[config.mk]
export PLATFORM = asap7
export DESIGN_NAME = estagio_writeback
export DESIGN_NICKNAME = d
export VERILOG_FILES = /design/src/rtl/mips_pkg.sv /design/src/rtl/wb_load_align.sv /design/src/rtl/estagio_writeback.sv
export SDC_FILE = /design/constraint.sdc
export NUM_CORES = 1
export LEC_CHECK = 0
export BUFFER_PORTS_ARGS = -buffer_cell BUFx2_ASAP7_75t_R
export CORE_ASPECT_RATIO = 1.75
export CORE_UTILIZATION = 30
export CORNER = BC
export CTS_CLUSTER_DIAMETER = 15
export DETAILED_ROUTE_END_ITERATION = 10
export GPL_TIMING_DRIVEN = 0
export PLACE_DENSITY_LB_ADDON = 0.25
export SETUP_SLACK_MARGIN = 20.0
export SYNTH_ARGS = -nofsm -noshare
export SYNTH_HDL_FRONTEND = slang
export SYNTH_SLANG_ARGS = --single-unit
[constraint.sdc]
# times in ps, capacitances in fF
create_clock -name wb_in_clk -period 300 [get_ports wb_in_clk]
set_input_delay 15 -clock wb_in_clk [delete_from_list [all_inputs] [get_ports wb_in_clk]]
set_output_delay 15 -clock wb_in_clk [all_outputs]
set_load 0.5 [all_outputs]
[src/rtl/mips_pkg.sv]
// Shared MIPS encodings and the write-back stage FSM state type.
package mips_pkg;

  localparam logic [5:0] OP_RTYPE = 6'h00;
  localparam logic [5:0] OP_JAL   = 6'h03;
  localparam logic [5:0] OP_ADDI  = 6'h08;
  localparam logic [5:0] OP_ADDIU = 6'h09;
  localparam logic [5:0] OP_SLTI  = 6'h0A;
  localparam logic [5:0] OP_SLTIU = 6'h0B;
  localparam logic [5:0] OP_ANDI  = 6'h0C;
  localparam logic [5:0] OP_ORI   = 6'h0D;
  localparam logic [5:0] OP_XORI  = 6'h0E;
  localparam logic [5:0] OP_LUI   = 6'h0F;
  localparam logic [5:0] OP_LB    = 6'h20;
  localparam logic [5:0] OP_LH    = 6'h21;
  localparam logic [5:0] OP_LW    = 6'h23;
  localparam logic [5:0] OP_LBU   = 6'h24;
  localparam logic [5:0] OP_LHU   = 6'h25;

  localparam logic [5:0] FUNCT_JR = 6'h08;
  localparam logic [4:0] REG_RA   = 5'd31;

  typedef enum logic [1:0] {
    IDLE     = 2'd0,
    WAIT_MEM = 2'd1,
    WRITE    = 2'd2
  } wb_state_t;

  function automatic logic is_load(input logic [5:0] op);
    return (op == OP_LB) || (op == OP_LH) || (op == OP_LW) ||
           (op == OP_LBU) || (op == OP_LHU);
  endfunction

  function automatic logic is_imm_alu(input logic [5:0] op);
    return (op >= OP_ADDI) && (op <= OP_LUI);
  endfunction

endpackage

[src/rtl/wb_load_align.sv]
// Big-endian sub-word load alignment with sign/zero extension and misalignment detect.
module wb_load_align
  import mips_pkg::*;
#(
  parameter int DATA_W = 32
) (
  input  logic [5:0]        op,
  input  logic [1:0]        off,
  input  logic [DATA_W-1:0] rdata,
  output logic [DATA_W-1:0] data,
  output logic              misaligned
);

  function automatic logic [DATA_W-1:0] sext8(input logic signed [7:0] b);
    return {{(DATA_W-8){b[7]}}, b};
  endfunction

  function automatic logic [DATA_W-1:0] sext16(input logic signed [15:0] h);
    return {{(DATA_W-16){h[15]}}, h};
  endfunction

  logic [7:0]  byte_sel;
  logic [15:0] half_sel;

  // Byte 0 is the most significant lane of the word.
  always_comb begin
    byte_sel = rdata[DATA_W-1 - 8*int'(off) -: 8];
    half_sel = off[1] ? rdata[15:0] : rdata[DATA_W-1 -: 16];
  end

  always_comb begin
    data       = rdata;
    misaligned = 1'b0;
    case (op)
      OP_LW:  misaligned = (off != 2'd0);
      OP_LH:  begin data = sext16(half_sel);                 misaligned = off[0]; end
      OP_LHU: begin data = {{(DATA_W-16){1'b0}}, half_sel};  misaligned = off[0]; end
      OP_LB:  data = sext8(byte_sel);
      OP_LBU: data = {{(DATA_W-8){1'b0}}, byte_sel};
      default: data = rdata;
    endcase
  end

endmodule

[src/rtl/estagio_writeback.sv]
// Write-back stage: decodes destination, waits for load data, drives the register-file write port.
module estagio_writeback
  import mips_pkg::*;
#(
  parameter int DATA_W = 32,
  parameter int RET_W  = 32
) (
  input  logic              wb_in_clk,
  input  logic              wb_in_reset_n,
  input  logic              wb_in_valid,
  output logic              wb_out_ready,
  input  logic              wb_in_flush,
  input  logic [31:0]       wb_in_IR,
  input  logic [DATA_W-1:0] wb_in_alu_result,
  input  logic [DATA_W-1:0] wb_in_pc_plus4,
  input  logic [DATA_W-1:0] wb_in_mem_rdata,
  input  logic              wb_in_mem_ready,
  output logic              wb_out_w_en,
  output logic [4:0]        wb_out_rd,
  output logic [DATA_W-1:0] wb_out_data,
  output logic [31:0]       wb_out_IR_W,
  output logic              wb_out_addr_err,
  output logic [RET_W-1:0]  wb_out_retired
);

  wb_state_t         state_q;
  logic              accept;
  logic [5:0]        in_op;
  logic              dec_writes;
  logic [4:0]        dec_dest;
  logic [DATA_W-1:0] dec_data;

  logic [31:0]       ir_p0;
  logic [1:0]        off_p0;
  logic [DATA_W-1:0] ld_data;
  logic              ld_misaligned;

  logic              w_en_p1;
  logic [4:0]        rd_p1;
  logic [DATA_W-1:0] data_p1;
  logic [31:0]       ir_p1;
  logic              addr_err_p1;
  logic [RET_W-1:0]  retired_q;

  assign wb_out_ready = (state_q == IDLE) || (state_q == WRITE);
  assign accept       = wb_in_valid && wb_out_ready;
  assign in_op        = wb_in_IR[31:26];

  // Destination/data decode for instructions that complete without memory.
  always_comb begin
    dec_writes = 1'b0;
    dec_dest   = wb_in_IR[15:11];
    dec_data   = wb_in_alu_result;
    if (in_op == OP_RTYPE) begin
      dec_writes = (wb_in_IR[5:0] != FUNCT_JR);
    end else if (is_imm_alu(in_op)) begin
      dec_writes = 1'b1;
      dec_dest   = wb_in_IR[20:16];
    end else if (in_op == OP_JAL) begin
      dec_writes = 1'b1;
      dec_dest   = REG_RA;
      dec_data   = wb_in_pc_plus4 + DATA_W'(4);
    end
  end

  wb_load_align #(.DATA_W(DATA_W)) u_align (
    .op         (ir_p0[31:26]),
    .off        (off_p0),
    .rdata      (wb_in_mem_rdata),
    .data       (ld_data),
    .misaligned (ld_misaligned)
  );

  // p0: instruction held while the load is outstanding
  always_ff @(posedge wb_in_clk) begin
    if (accept && !wb_in_flush) begin
      ir_p0  <= wb_in_IR;
      off_p0 <= wb_in_alu_result[1:0];
    end
  end

  // p1: registered write port, live only in the WRITE cycle
  always_ff @(posedge wb_in_clk or negedge wb_in_reset_n) begin
    if (!wb_in_reset_n) begin
      state_q     <= IDLE;
      w_en_p1     <= 1'b0;
      rd_p1       <= '0;
      data_p1     <= '0;
      ir_p1       <= '0;
      addr_err_p1 <= 1'b0;
      retired_q   <= '0;
    end else begin
      w_en_p1     <= 1'b0;
      addr_err_p1 <= 1'b0;
      if (wb_in_flush) begin
        state_q <= IDLE;
      end else begin
        case (state_q)
          IDLE, WRITE: begin
            if (accept && is_load(in_op)) begin
              state_q <= WAIT_MEM;
            end else if (accept) begin
              state_q   <= WRITE;
              w_en_p1   <= dec_writes && (dec_dest != 5'd0);
              rd_p1     <= dec_dest;
              data_p1   <= dec_data;
              ir_p1     <= wb_in_IR;
              retired_q <= retired_q + RET_W'(1);
            end else begin
              state_q <= IDLE;
            end
          end
          WAIT_MEM: begin
            if (wb_in_mem_ready) begin
              state_q     <= WRITE;
              w_en_p1     <= !ld_misaligned && (ir_p0[20:16] != 5'd0);
              addr_err_p1 <= ld_misaligned;
              rd_p1       <= ir_p0[20:16];
              data_p1     <= ld_data;
              ir_p1       <= ir_p0;
              retired_q   <= retired_q + RET_W'(1);
            end
          end
          default: state_q <= IDLE;
        endcase
      end
    end
  end

  assign wb_out_w_en     = w_en_p1;
  assign wb_out_rd       = rd_p1;
  assign wb_out_data     = data_p1;
  assign wb_out_IR_W     = ir_p1;
  assign wb_out_addr_err = addr_err_p1;
  assign wb_out_retired  = retired_q;

endmodule

==> metrics, run 1 <==
simple-gate share of the synthesized area=20.5%; vias post-DR=between 10k and 15k; Post-Place Cell Area=between 150 and 200 µm²; Power Total=2.44 mW; Max Clock Skew=5.94 ps; antenna viol nets, final=0; Avg Inst Size Synth=0.135 µm²; largest net degree at the start of global routing=54; final std cells w/o fill=1684; CTS root buf=BUFx8; Die Span X=roughly 17 µm; most frequent cells in the layout=455 x BUFx2, 139 x INVx1, 105 x DFFASRHQNx1, 105 x TIEHIx1, 75 x AO21x1; Compound-Gate Fraction of Synth Area=roughly 25%; final setup violation count=0; Seq/Total Area, Yosys=39.5%; wire length on M2=approximately 1400 µm; worst skew pair latency=62 ps; count of different cell masters after synthesis=47; Hold/Removal Path Class=input pin to async pin; period utilization=88.4%; Die Ht=a little under 30 µm; pwr/cell area=between 10000 and 15000 mW/mm²; vias in the first global route=approximately 10k; gr usage total=a little under a tenth; Initial Utilization=30.2%; # diodes=0; Syn Inst Count=a little over 900; Fmax=3.77 GHz; WP data arrival=approximately 310 ps; CP startpoint kind=register; setup repair after global routing missed its margin=false; XOR/XNOR share of the synthesized area=between 5 and 6%; Layout Nets=1604; most common cell after layout, fill and taps aside=BUFx2; warnings from Yosys=1; CTS tree=built; Setup CP Type=register to register; M4 wire len=around 370 µm; share of layout cells above drive strength 1=around 48%; hpwl dp=approximately 3200 µm; # clock sinks=between 100 and 150; crit end category=register; Clock Tree Buf Depth=2; drt pass-1 iters=4; M3 routed WL=between 2000 and 2500 µm; # rows=100; htree depth=4; Die ar.=~500 µm²; area grow syn2layout=38.6%; placed insts=1473; Fin. Hold Viols=0; GPL Wtd Cong=approximately 0.57; final max-slew violation count=0; post-synthesis cell area=between 100 and 150 µm²; fillers=2283; adder-cell share of the synthesized area=0%; routed wire length=~4000 µm; min Tclk post-route=~270 ps; postcts setup bufs=0; vias per cell=approximately 6.6; Yosys reg bits=about 140; Critical Path Fanout Max=10; worst slew pin tran=between 200 and 250 ps; Design Area, Final=174 µm²; PortBufs=between 200 and 250; Max VDD drop=6.66 mV; first-pass GRT wire length=slightly below 6000 µm; CTS clock-pin slew for the worst setup and hold paths=between 9 and 10 ps; worst hold slack=about 1.2 ps; status=finished clean; drt wl/cell=2.39 µm; initial DRC count=about 230; total CTS buffers=17; Relative slew margins=between 30% and 40%; Top Ports=237; main combinational cell family by area after synthesis=compound AO/OA/AOI/OAI gates; maxcap violations=0; Remaining Overflow, GRT=0; Setup TNS=0 ps; Worst Path Required=344 ps; Lkg Pwr=between 90 and 100 nW; DRC violations left=0; Core ar.=417 µm²
[state kept, by name (all words and copies together) (netlist names)]
register	flops
wb_out_rd	5
wb_out_addr_err	1
wb_out_data	32
off_p0	2
wb_out_IR_W	32
wb_out_retired	32
ir_p0	32
state_q	2
wb_out_w_en	1
[final timing paths]
check | from | endpoint | slack, ps | cells past startpoint
max in group asynchronous | wb_in_reset_n | wb_out_data[10] | 209 | 5
min in group wb_in_clk | wb_in_IR[31] | ir_p0[31] | 3 | 4
hold / removal | wb_in_reset_n | wb_out_retired[21] | 1 | 5
setup / recovery | state_q[0] | wb_out_data[30] | 35 | 11
setup reg to reg | state_q[0] | wb_out_data[30] | 35 | 11
hold reg to reg | wb_out_IR_W[24] | wb_out_IR_W[24] | 39 | 1
[final cells by class]
cell class                 count  area, µm²  share of cell area (%)
clock buffer                  22       6.40                    3.67
inverter                     142       6.30                    3.61
clock inverter                10       1.34                   0.769
sequential                   139       49.7                    28.5
timing repair buffer         414       30.4                    17.5
multi-input combinational    594       65.0                    37.3
buffer                        58       4.78                    2.74
tie                          105       4.59                    2.63
tap                          200       5.83                    3.34
[metal layers]
| layer | part of all wire, % | global-route usage (%) |
|---|---|---|
| M2 | 35 | 19.1 |
| M3 | 54 | 21.3 |
| M4 | 9.2 | 3.24 |
| M5 | 2.4 | 2.24 |
| M6 | 0 | 0 |
| M7 | 0 | 0 |
[report_power, final]
group	leakage, nW	total (mW)	internal [mW]	switching (mW)
logic	72.2	0.632	0.340	0.292
clock network	7.12	0.994	0.632	0.362
registers	17.6	0.812	0.736	0.0751
total	96.9	2.44	1.71	0.729
[critical path: stages (launching register included)]
cell and delay [ps]:
DFFASRHQNx1 42, BUFx3 23, INVx3 13, AND2x2 25, NAND2x1 18, AO21x2 20, BUFx3 21, BUFx3 27
AOI211x1 11, BUFx2 18, AOI221x1 9, BUFx2 15
[kinds of logic after synthesis]
family          Yosys count
simple gates            271
xor+xnor                 46
buf+inv                 200
compound gates          277
other cells               1
flops                   139
[per-stage QoR]
step	util (%)	setup slack (ps)
2_1_floorplan	-	73.9
3_3_place_gp	36.8	51.9
3_5_place_dp	36.8	51.2
4_1_cts	41.8	30.9
5_1_grt	41.8	26.2
6_report	41.8	34.8
[timing repair]
action	4_1_cts	5_1_grt
hold buffers	179	0
hold endpoints to repair	151	0
resized for setup	0	1
setup endpoints to repair	0	1
[Yosys cell counts, drive strengths merged]
library cell / number / area [µm²]
XOR2: 13 / 2.14
DFFHQN: 34 / 9.91
AOI21: 52 / 6.07
OR2: 11 / 0.962
NOR2: 51 / 4.46
AO221: 9 / 1.33
AOI221: 2 / 0.408
OR4: 15 / 1.53
NAND2: 58 / 5.07
AND2: 40 / 3.50
BUF: 58 / 4.77
XNOR2: 33 / 5.31
AOI211: 8 / 1.40
OAI21: 8 / 0.933
OR5: 4 / 0.467
AND4: 15 / 1.57
OA33: 2 / 0.292
INV: 142 / 6.30
AO211: 3 / 0.700
NOR3: 3 / 0.481
OA21: 30 / 3.06
DFFASRHQN: 105 / 39.8
OA222: 2 / 0.350
AO21: 77 / 6.77
AND3: 25 / 2.22
OA221: 2 / 0.467
AND5: 15 / 2.62
AO22: 10 / 1.33
AO32: 8 / 0.933
TIEHI: 1 / 0.0437
OR3: 34 / 2.97
OA211: 56 / 6.53
OAI22: 8 / 1.17
No activity file was read; power rests on OpenSTA's default activity.
==> run 2: changes to the inputs <==
CORE_ASPECT_RATIO = 1.5   (was 1.75)
CORE_UTILIZATION = 25   (was 30)
MAX_ROUTING_LAYER = M5   (was not set)
==> metrics, run 2 (synthesized netlist as in run 1, its figures left out) <==
most common cell after layout, fill and taps aside=BUFx2; pwr/cell area=13900 mW/mm²; slowest stage delay, CP=42 ps; hpwl dp=3310 µm; crit end category=register; Clk pwr share=40.2%; most used cell, CP=BUFx2; final max-slew violation count=0; routed wire length=approximately 4200 µm; maxcap violations=0; initial DRC count=about 170; # diodes=0; PortBufs=between 200 and 250; antenna viol nets, final=0; worst slack, placed=between 40 and 50 ps; Critical Path Fanout Max=10; area grow syn2layout=38.7%; drt pass-1 iters=4; # rows=about 100; Max Clock Skew=approximately 5.7 ps; CTS tree=built; Core ar.=between 400 and 500 µm²; Internal=between 1.5 and 2 mW; GPL Wtd Cong=about 0.64; Die Span X=a little over 20 µm; DRC violations left=0; Top Ports=around 240; Lkg Pwr=between 90 and 100 nW; CP startpoint kind=register; Relative slew margins=56.5%; vias post-DR=~11k; Setup TNS=0 ps; vias per cell=6.46; Remaining Overflow, GRT=0; Worst Path Required=~350 ps; Seq pwr share=between 30% and 40%; gr usage total=between 10% and 20%; Die ar.=between 500 and 600 µm²; final setup violation count=0; period utilization=89.1%; CTS clock-pin slew for the worst setup and hold paths=roughly 12 ps; CP cell instances=BUFx3 -> INVx3 -> AND2x2 -> NAND2x1 -> AO21x2 -> INVx2 -> BUFx2 -> OA221x2 -> AO211x2 -> BUFx2; Die Ht=about 29 µm; vias in the first global route=around 10k; fin worst setup slack=approximately 33 ps; worst skew pair latency=61 ps; Layout Nets=between 1.5k and 2k; # clock sinks=between 100 and 150; P_sw=~0.71 mW; htree depth=4; min Tclk post-route=between 200 and 300 ps; Hold/Removal Path Class=input pin to register; total CTS buffers=17; most frequent cells in the layout=460 x BUFx2, 139 x INVx1, 105 x DFFASRHQNx1, 105 x TIEHIx1, 75 x AO21x1; CP max-delay cell=DFFASRHQNx1; drt wl/cell=2.49 µm; CTS root buf=BUFx8; postcts setup bufs=0; first-pass GRT wire length=around 6100 µm; fillers=2607; Clock Tree Buf Depth=2; Switching Fraction=~29%; status=finished clean; largest net degree at the start of global routing=between 50 and 60; Fin. Hold Viols=0; Initial Utilization=approximately a quarter; Max VDD drop=5.33 mV; worst slew pin tran=about 140 ps; share of layout cells above drive strength 1=47.9%; Setup CP Type=register to register; WP data arrival=314 ps; Power Total=around 2.4 mW; Fmax=about 3.7 GHz; combinational power share=roughly a quarter; setup repair after global routing missed its margin=false
run 2: critical path, delay by kind of cell, from the launching register on:
family / cells / cell delay, ps
buf+inv: 5 / 93
compound gates: 3 / 67
flops: 1 / 42
simple gates: 2 / 42
run 2: final timing paths:
path / start / endpoint / slack [ps] / cells after the start
setup reg to reg: state_q[0] / wb_out_data[24] / 33 / 10
min in group asynchronous: wb_in_reset_n / wb_out_IR_W[0] / 5 / 5
hold reg to reg: wb_out_rd[1] / wb_out_rd[1] / 39 / 1
max in group asynchronous: wb_in_reset_n / wb_out_IR_W[31] / 214 / 6
setup / recovery: state_q[0] / wb_out_data[24] / 33 / 10
hold / removal: wb_in_IR[12] / wb_out_IR_W[12] / 3 / 5
run 2: metrics by stage:
stage	cell area [µm²]	hold WS, ps	util (%)	std cells
after floorplan	130	-1.90	-	1038
after global placement	153	32.2	30.8	1474
after detailed placement	154	19.1	30.9	1476
after CTS	175	0.0564	35.1	1691
after global routing	175	1.51	35.1	1691
final	175	2.79	35.1	1691
run 2: layout make-up:
type | instances | area, µm² | area share [%]
buffer | 58 | 4.78 | 2.74
clock inverter | 9 | 0.714 | 0.409
inverter | 142 | 6.30 | 3.61
multi-input combinational | 594 | 65.0 | 37.3
tie | 105 | 4.59 | 2.63
timing repair buffer | 419 | 31.1 | 17.8
clock buffer | 23 | 6.47 | 3.71
tap | 202 | 5.89 | 3.37
sequential | 139 | 49.7 | 28.5
run 2: routing by layer:
| layer | global-route usage (%) | vias up | routed length (µm) |
|---|---|---|---|
| M4 | 2.26 | 102 | 347 |
| M6 | - | 0 | 0 |
| M3 | 17.7 | 627 | 2070 |
| M2 | 19.0 | 6022 | 1660 |
| M5 | 2.23 | 0 | 123 |
| M7 | - | - | 0 |
| M1 | - | 4181 | - |
run 2: power by group through the flow:
stage	combinational, mW	clock, mW	sequential, mW
after CTS	0.642	0.988	0.811
after global placement	0.557	0	0.826
after global routing	0.672	1.01	0.817
after floorplan	0.356	0	0.813
after detailed placement	0.563	0	0.823
final	0.637	0.974	0.811
run 2: timing repair:
action | 4_1_cts | 5_1_grt
hold endpoints to repair | 205 | 0
hold buffers | 183 | 0
setup endpoints to repair | 0 | 1
gates resized for setup | 0 | 1
==> run 3: changes to the inputs <==
--- a/config.mk
+++ b/config.mk
@@ -19,2 +19,4 @@
 export SYNTH_HDL_FRONTEND = slang
+export SYNTH_HIERARCHICAL = 1
+export SYNTH_MINIMUM_KEEP_SIZE = 0
 export SYNTH_SLANG_ARGS = --single-unit
--- a/constraint.sdc
+++ b/constraint.sdc
@@ -4,2 +4,2 @@
 set_output_delay 15 -clock wb_in_clk [all_outputs]
-set_load 0.5 [all_outputs]
+set_load 1 [all_outputs]
==> metrics, run 3 <==
status=finished clean; drt wl/cell=between 2 and 3 µm; Worst Path Required=around 350 ps; CP startpoint kind=register; Internal=between 1.5 and 2 mW; r2r setup slk=between 20 and 30 ps; # diodes=0; DRC violations left=0; area grow syn2layout=38.0%; Synth top area share=30.7%; Switching Fraction=a little under a third; Fin. Hold Viols=0; Yosys reg bits=139; Max VDD drop=4.94 mV; CTS tree=built; maxcap violations=0; antenna viol nets, final=0; Critical Path Start=ir_p0[27]; vias per cell=~6.5; Setup TNS=0 ps; most frequent cell after synthesis=INVx1; XOR/XNOR share of the synthesized area=around 6.6%; initial DRC count=roughly 210; share of layout cells above drive strength 1=between 50 and 60%; Seq/Total Area, Yosys=between 30% and 40%; vias post-DR=11.2k; CTS clock-pin slew for the worst setup and hold paths=~14 ps; Clock Tree Buf Depth=2; drt pass-1 iters=4; total CTS buffers=17; crit end category=register; count of different cell masters after synthesis=45; post-synthesis cell area=130 µm²; Clk pwr share=roughly two fifths; largest net degree at the start of global routing=43; WP data arrival=321 ps; fin worst setup slack=around 25 ps; final setup violation count=0; Relative slew margins=between 60% and 70%; htree depth=4; Initial Utilization=between 20 and 30%; final max-slew violation count=0; main combinational cell family by area after synthesis=simple AND/OR/NAND/NOR gates; hpwl dp=3430 µm; Die Ht=29.9 µm; Die ar.=between 600 and 700 µm²; # rows=around 100; main area contributors after synthesis=DFFASRHQNx1 31%, DFFHQNx1 7.7%, AO21x1 5.3%; Layout Nets=around 1.6k; vias in the first global route=about 11k; Top Ports=approximately 240; routed wire length=between 4000 and 5000 µm; crit path capture=wb_out_data[18]; Die Span X=just over 20 µm; Setup CP Type=register to register; Register-to-Register Path Depth=11; most frequent cells in the layout=470 x BUFx2, 125 x INVx1, 105 x DFFASRHQNx1, 105 x TIEHIx1, 78 x AO21x1; first-pass GRT wire length=6300 µm; Compound-Gate Fraction of Synth Area=a little over a fifth; gr usage total=approximately 11%; worst slew pin tran=115 ps; warnings from Yosys=33; PortBufs=between 200 and 250; Primary FF master, synth=DFFASRHQNx1; P_sw=around 0.74 mW; Core ar.=approximately 510 µm²; Remaining Overflow, GRT=0; Lkg Pwr=~100 nW; Seq pwr share=approximately 33%; worst skew pair latency=roughly 63 ps; CTS root buf=BUFx8; Max Clock Skew=approximately 8.4 ps; period utilization=91.6%; Avg Inst Size Synth=~0.13 µm²; Fmax=3.64 GHz; Yosys top cell by area=DFFASRHQNx1; most common cell after layout, fill and taps aside=BUFx2; combinational power share=approximately 28%; r2r startpoint=ir_p0[27]; adder-cell share of the synthesized area=0%; GPL Wtd Cong=approximately 0.59; Syn Inst Count=between 900 and 1k; worst slack, placed=32.6 ps; R2R Path End=wb_out_data[18]; pwr/cell area=13600 mW/mm²; Hold/Removal Path Class=input pin to async pin; min Tclk post-route=~270 ps; fraction of registers with async set/reset=between 70% and 80%; Post-synth top cells=132 x INVx1, 105 x DFFASRHQNx1, 78 x AO21x1; # clock sinks=between 100 and 150; simple-gate share of the synthesized area=25.6%; Critical Path Fanout Max=10; setup repair after global routing missed its margin=false
-- run 3: layout make-up --
type	instances	area [µm²]
Buffer	60	5.18
Multi-Input combinational cell	629	68.8
Tie cell	105	4.59
Clock inverter	10	0.802
Sequential cell	139	49.7
Inverter	134	6.01
Tap cell	204	5.95
Clock buffer	22	5.95
Timing Repair Buffer	428	31.8
Fill cell	2702	331
-- run 3: what timing repair did --
item                                   CTS  global route
setup endpoints to repair                0             6
hold buffers                           175            12
setup buffers                            0             3
endpoints found under the hold margin  145            11
resized for setup                        0             9
-- run 3: how the worst min path moves through the flow --
stage	start	endpoint	slack (ps)	depth (start not counted)
5_1_grt	wb_in_alu_result[4]	wb_out_data[4]	0.08	4
6_report	wb_in_reset_n	wb_out_data[8]	3	5
3_5_place_dp	wb_in_reset_n	wb_out_data[12]	21	1
4_1_cts	wb_in_IR[12]	wb_out_IR_W[12]	0.1	5
2_1_floorplan	wb_in_reset_n	state_q[0]	-2	0
3_3_place_gp	wb_in_mem_ready	wb_out_addr_err	32	2
-- run 3: through the flow --
| step | hold slack (ps) | cell area [µm²] | power [mW] | cells | util, % |
|---|---|---|---|---|---|
| floorplan | -1.90 | 134 | 1.21 | 1067 | - |
| global placement | 32.1 | 157 | 1.43 | 1507 | 30.8 |
| detailed placement | 21.5 | 158 | 1.44 | 1509 | 31.0 |
| CTS | 0.125 | 177 | 2.44 | 1716 | 34.8 |
| global route | 0.0807 | 179 | 2.51 | 1731 | 35.0 |
| finish | 3.13 | 179 | 2.43 | 1731 | 35.0 |
-- run 3: per-layer routing --
layer,routed length [µm],vias to the layer above,global-route usage (%)
M6,0,0,-
M3,2230,613,18.4
M7,0,-,-
M4,286,113,2.20
M1,-,4276,-
M5,136,0,2.37
M2,1680,6190,18.1
-- run 3: cell families after synthesis --
| group | count (synthesis) |
|---|---|
| and+or+nand+nor | 330 |
| AOI/OAI and AO/OA | 246 |
| buffers and inverters | 194 |
| DFF | 139 |
| xor gates and xnor gates | 53 |
| other | 1 |
-- run 3: power by group through the flow --
stage	registers, mW	logic (mW)	clock network [mW]
2_1_floorplan	0.811	0.402	0
3_3_place_gp	0.822	0.613	0
3_5_place_dp	0.820	0.618	0
4_1_cts	0.807	0.690	0.942
5_1_grt	0.813	0.730	0.967
6_report	0.808	0.693	0.927
-- run 3: critical path, stage by stage, from the launching register on --
cell and delay (ps):
DFFHQNx1 41, INVx2 11, OR2x2 21, OR5x1 32, OR3x1 25, BUFx6f 18
BUFx12f 19, NAND3x2 12, OR2x2 20, AND4x1 24, OR3x2 14, BUFx2 12
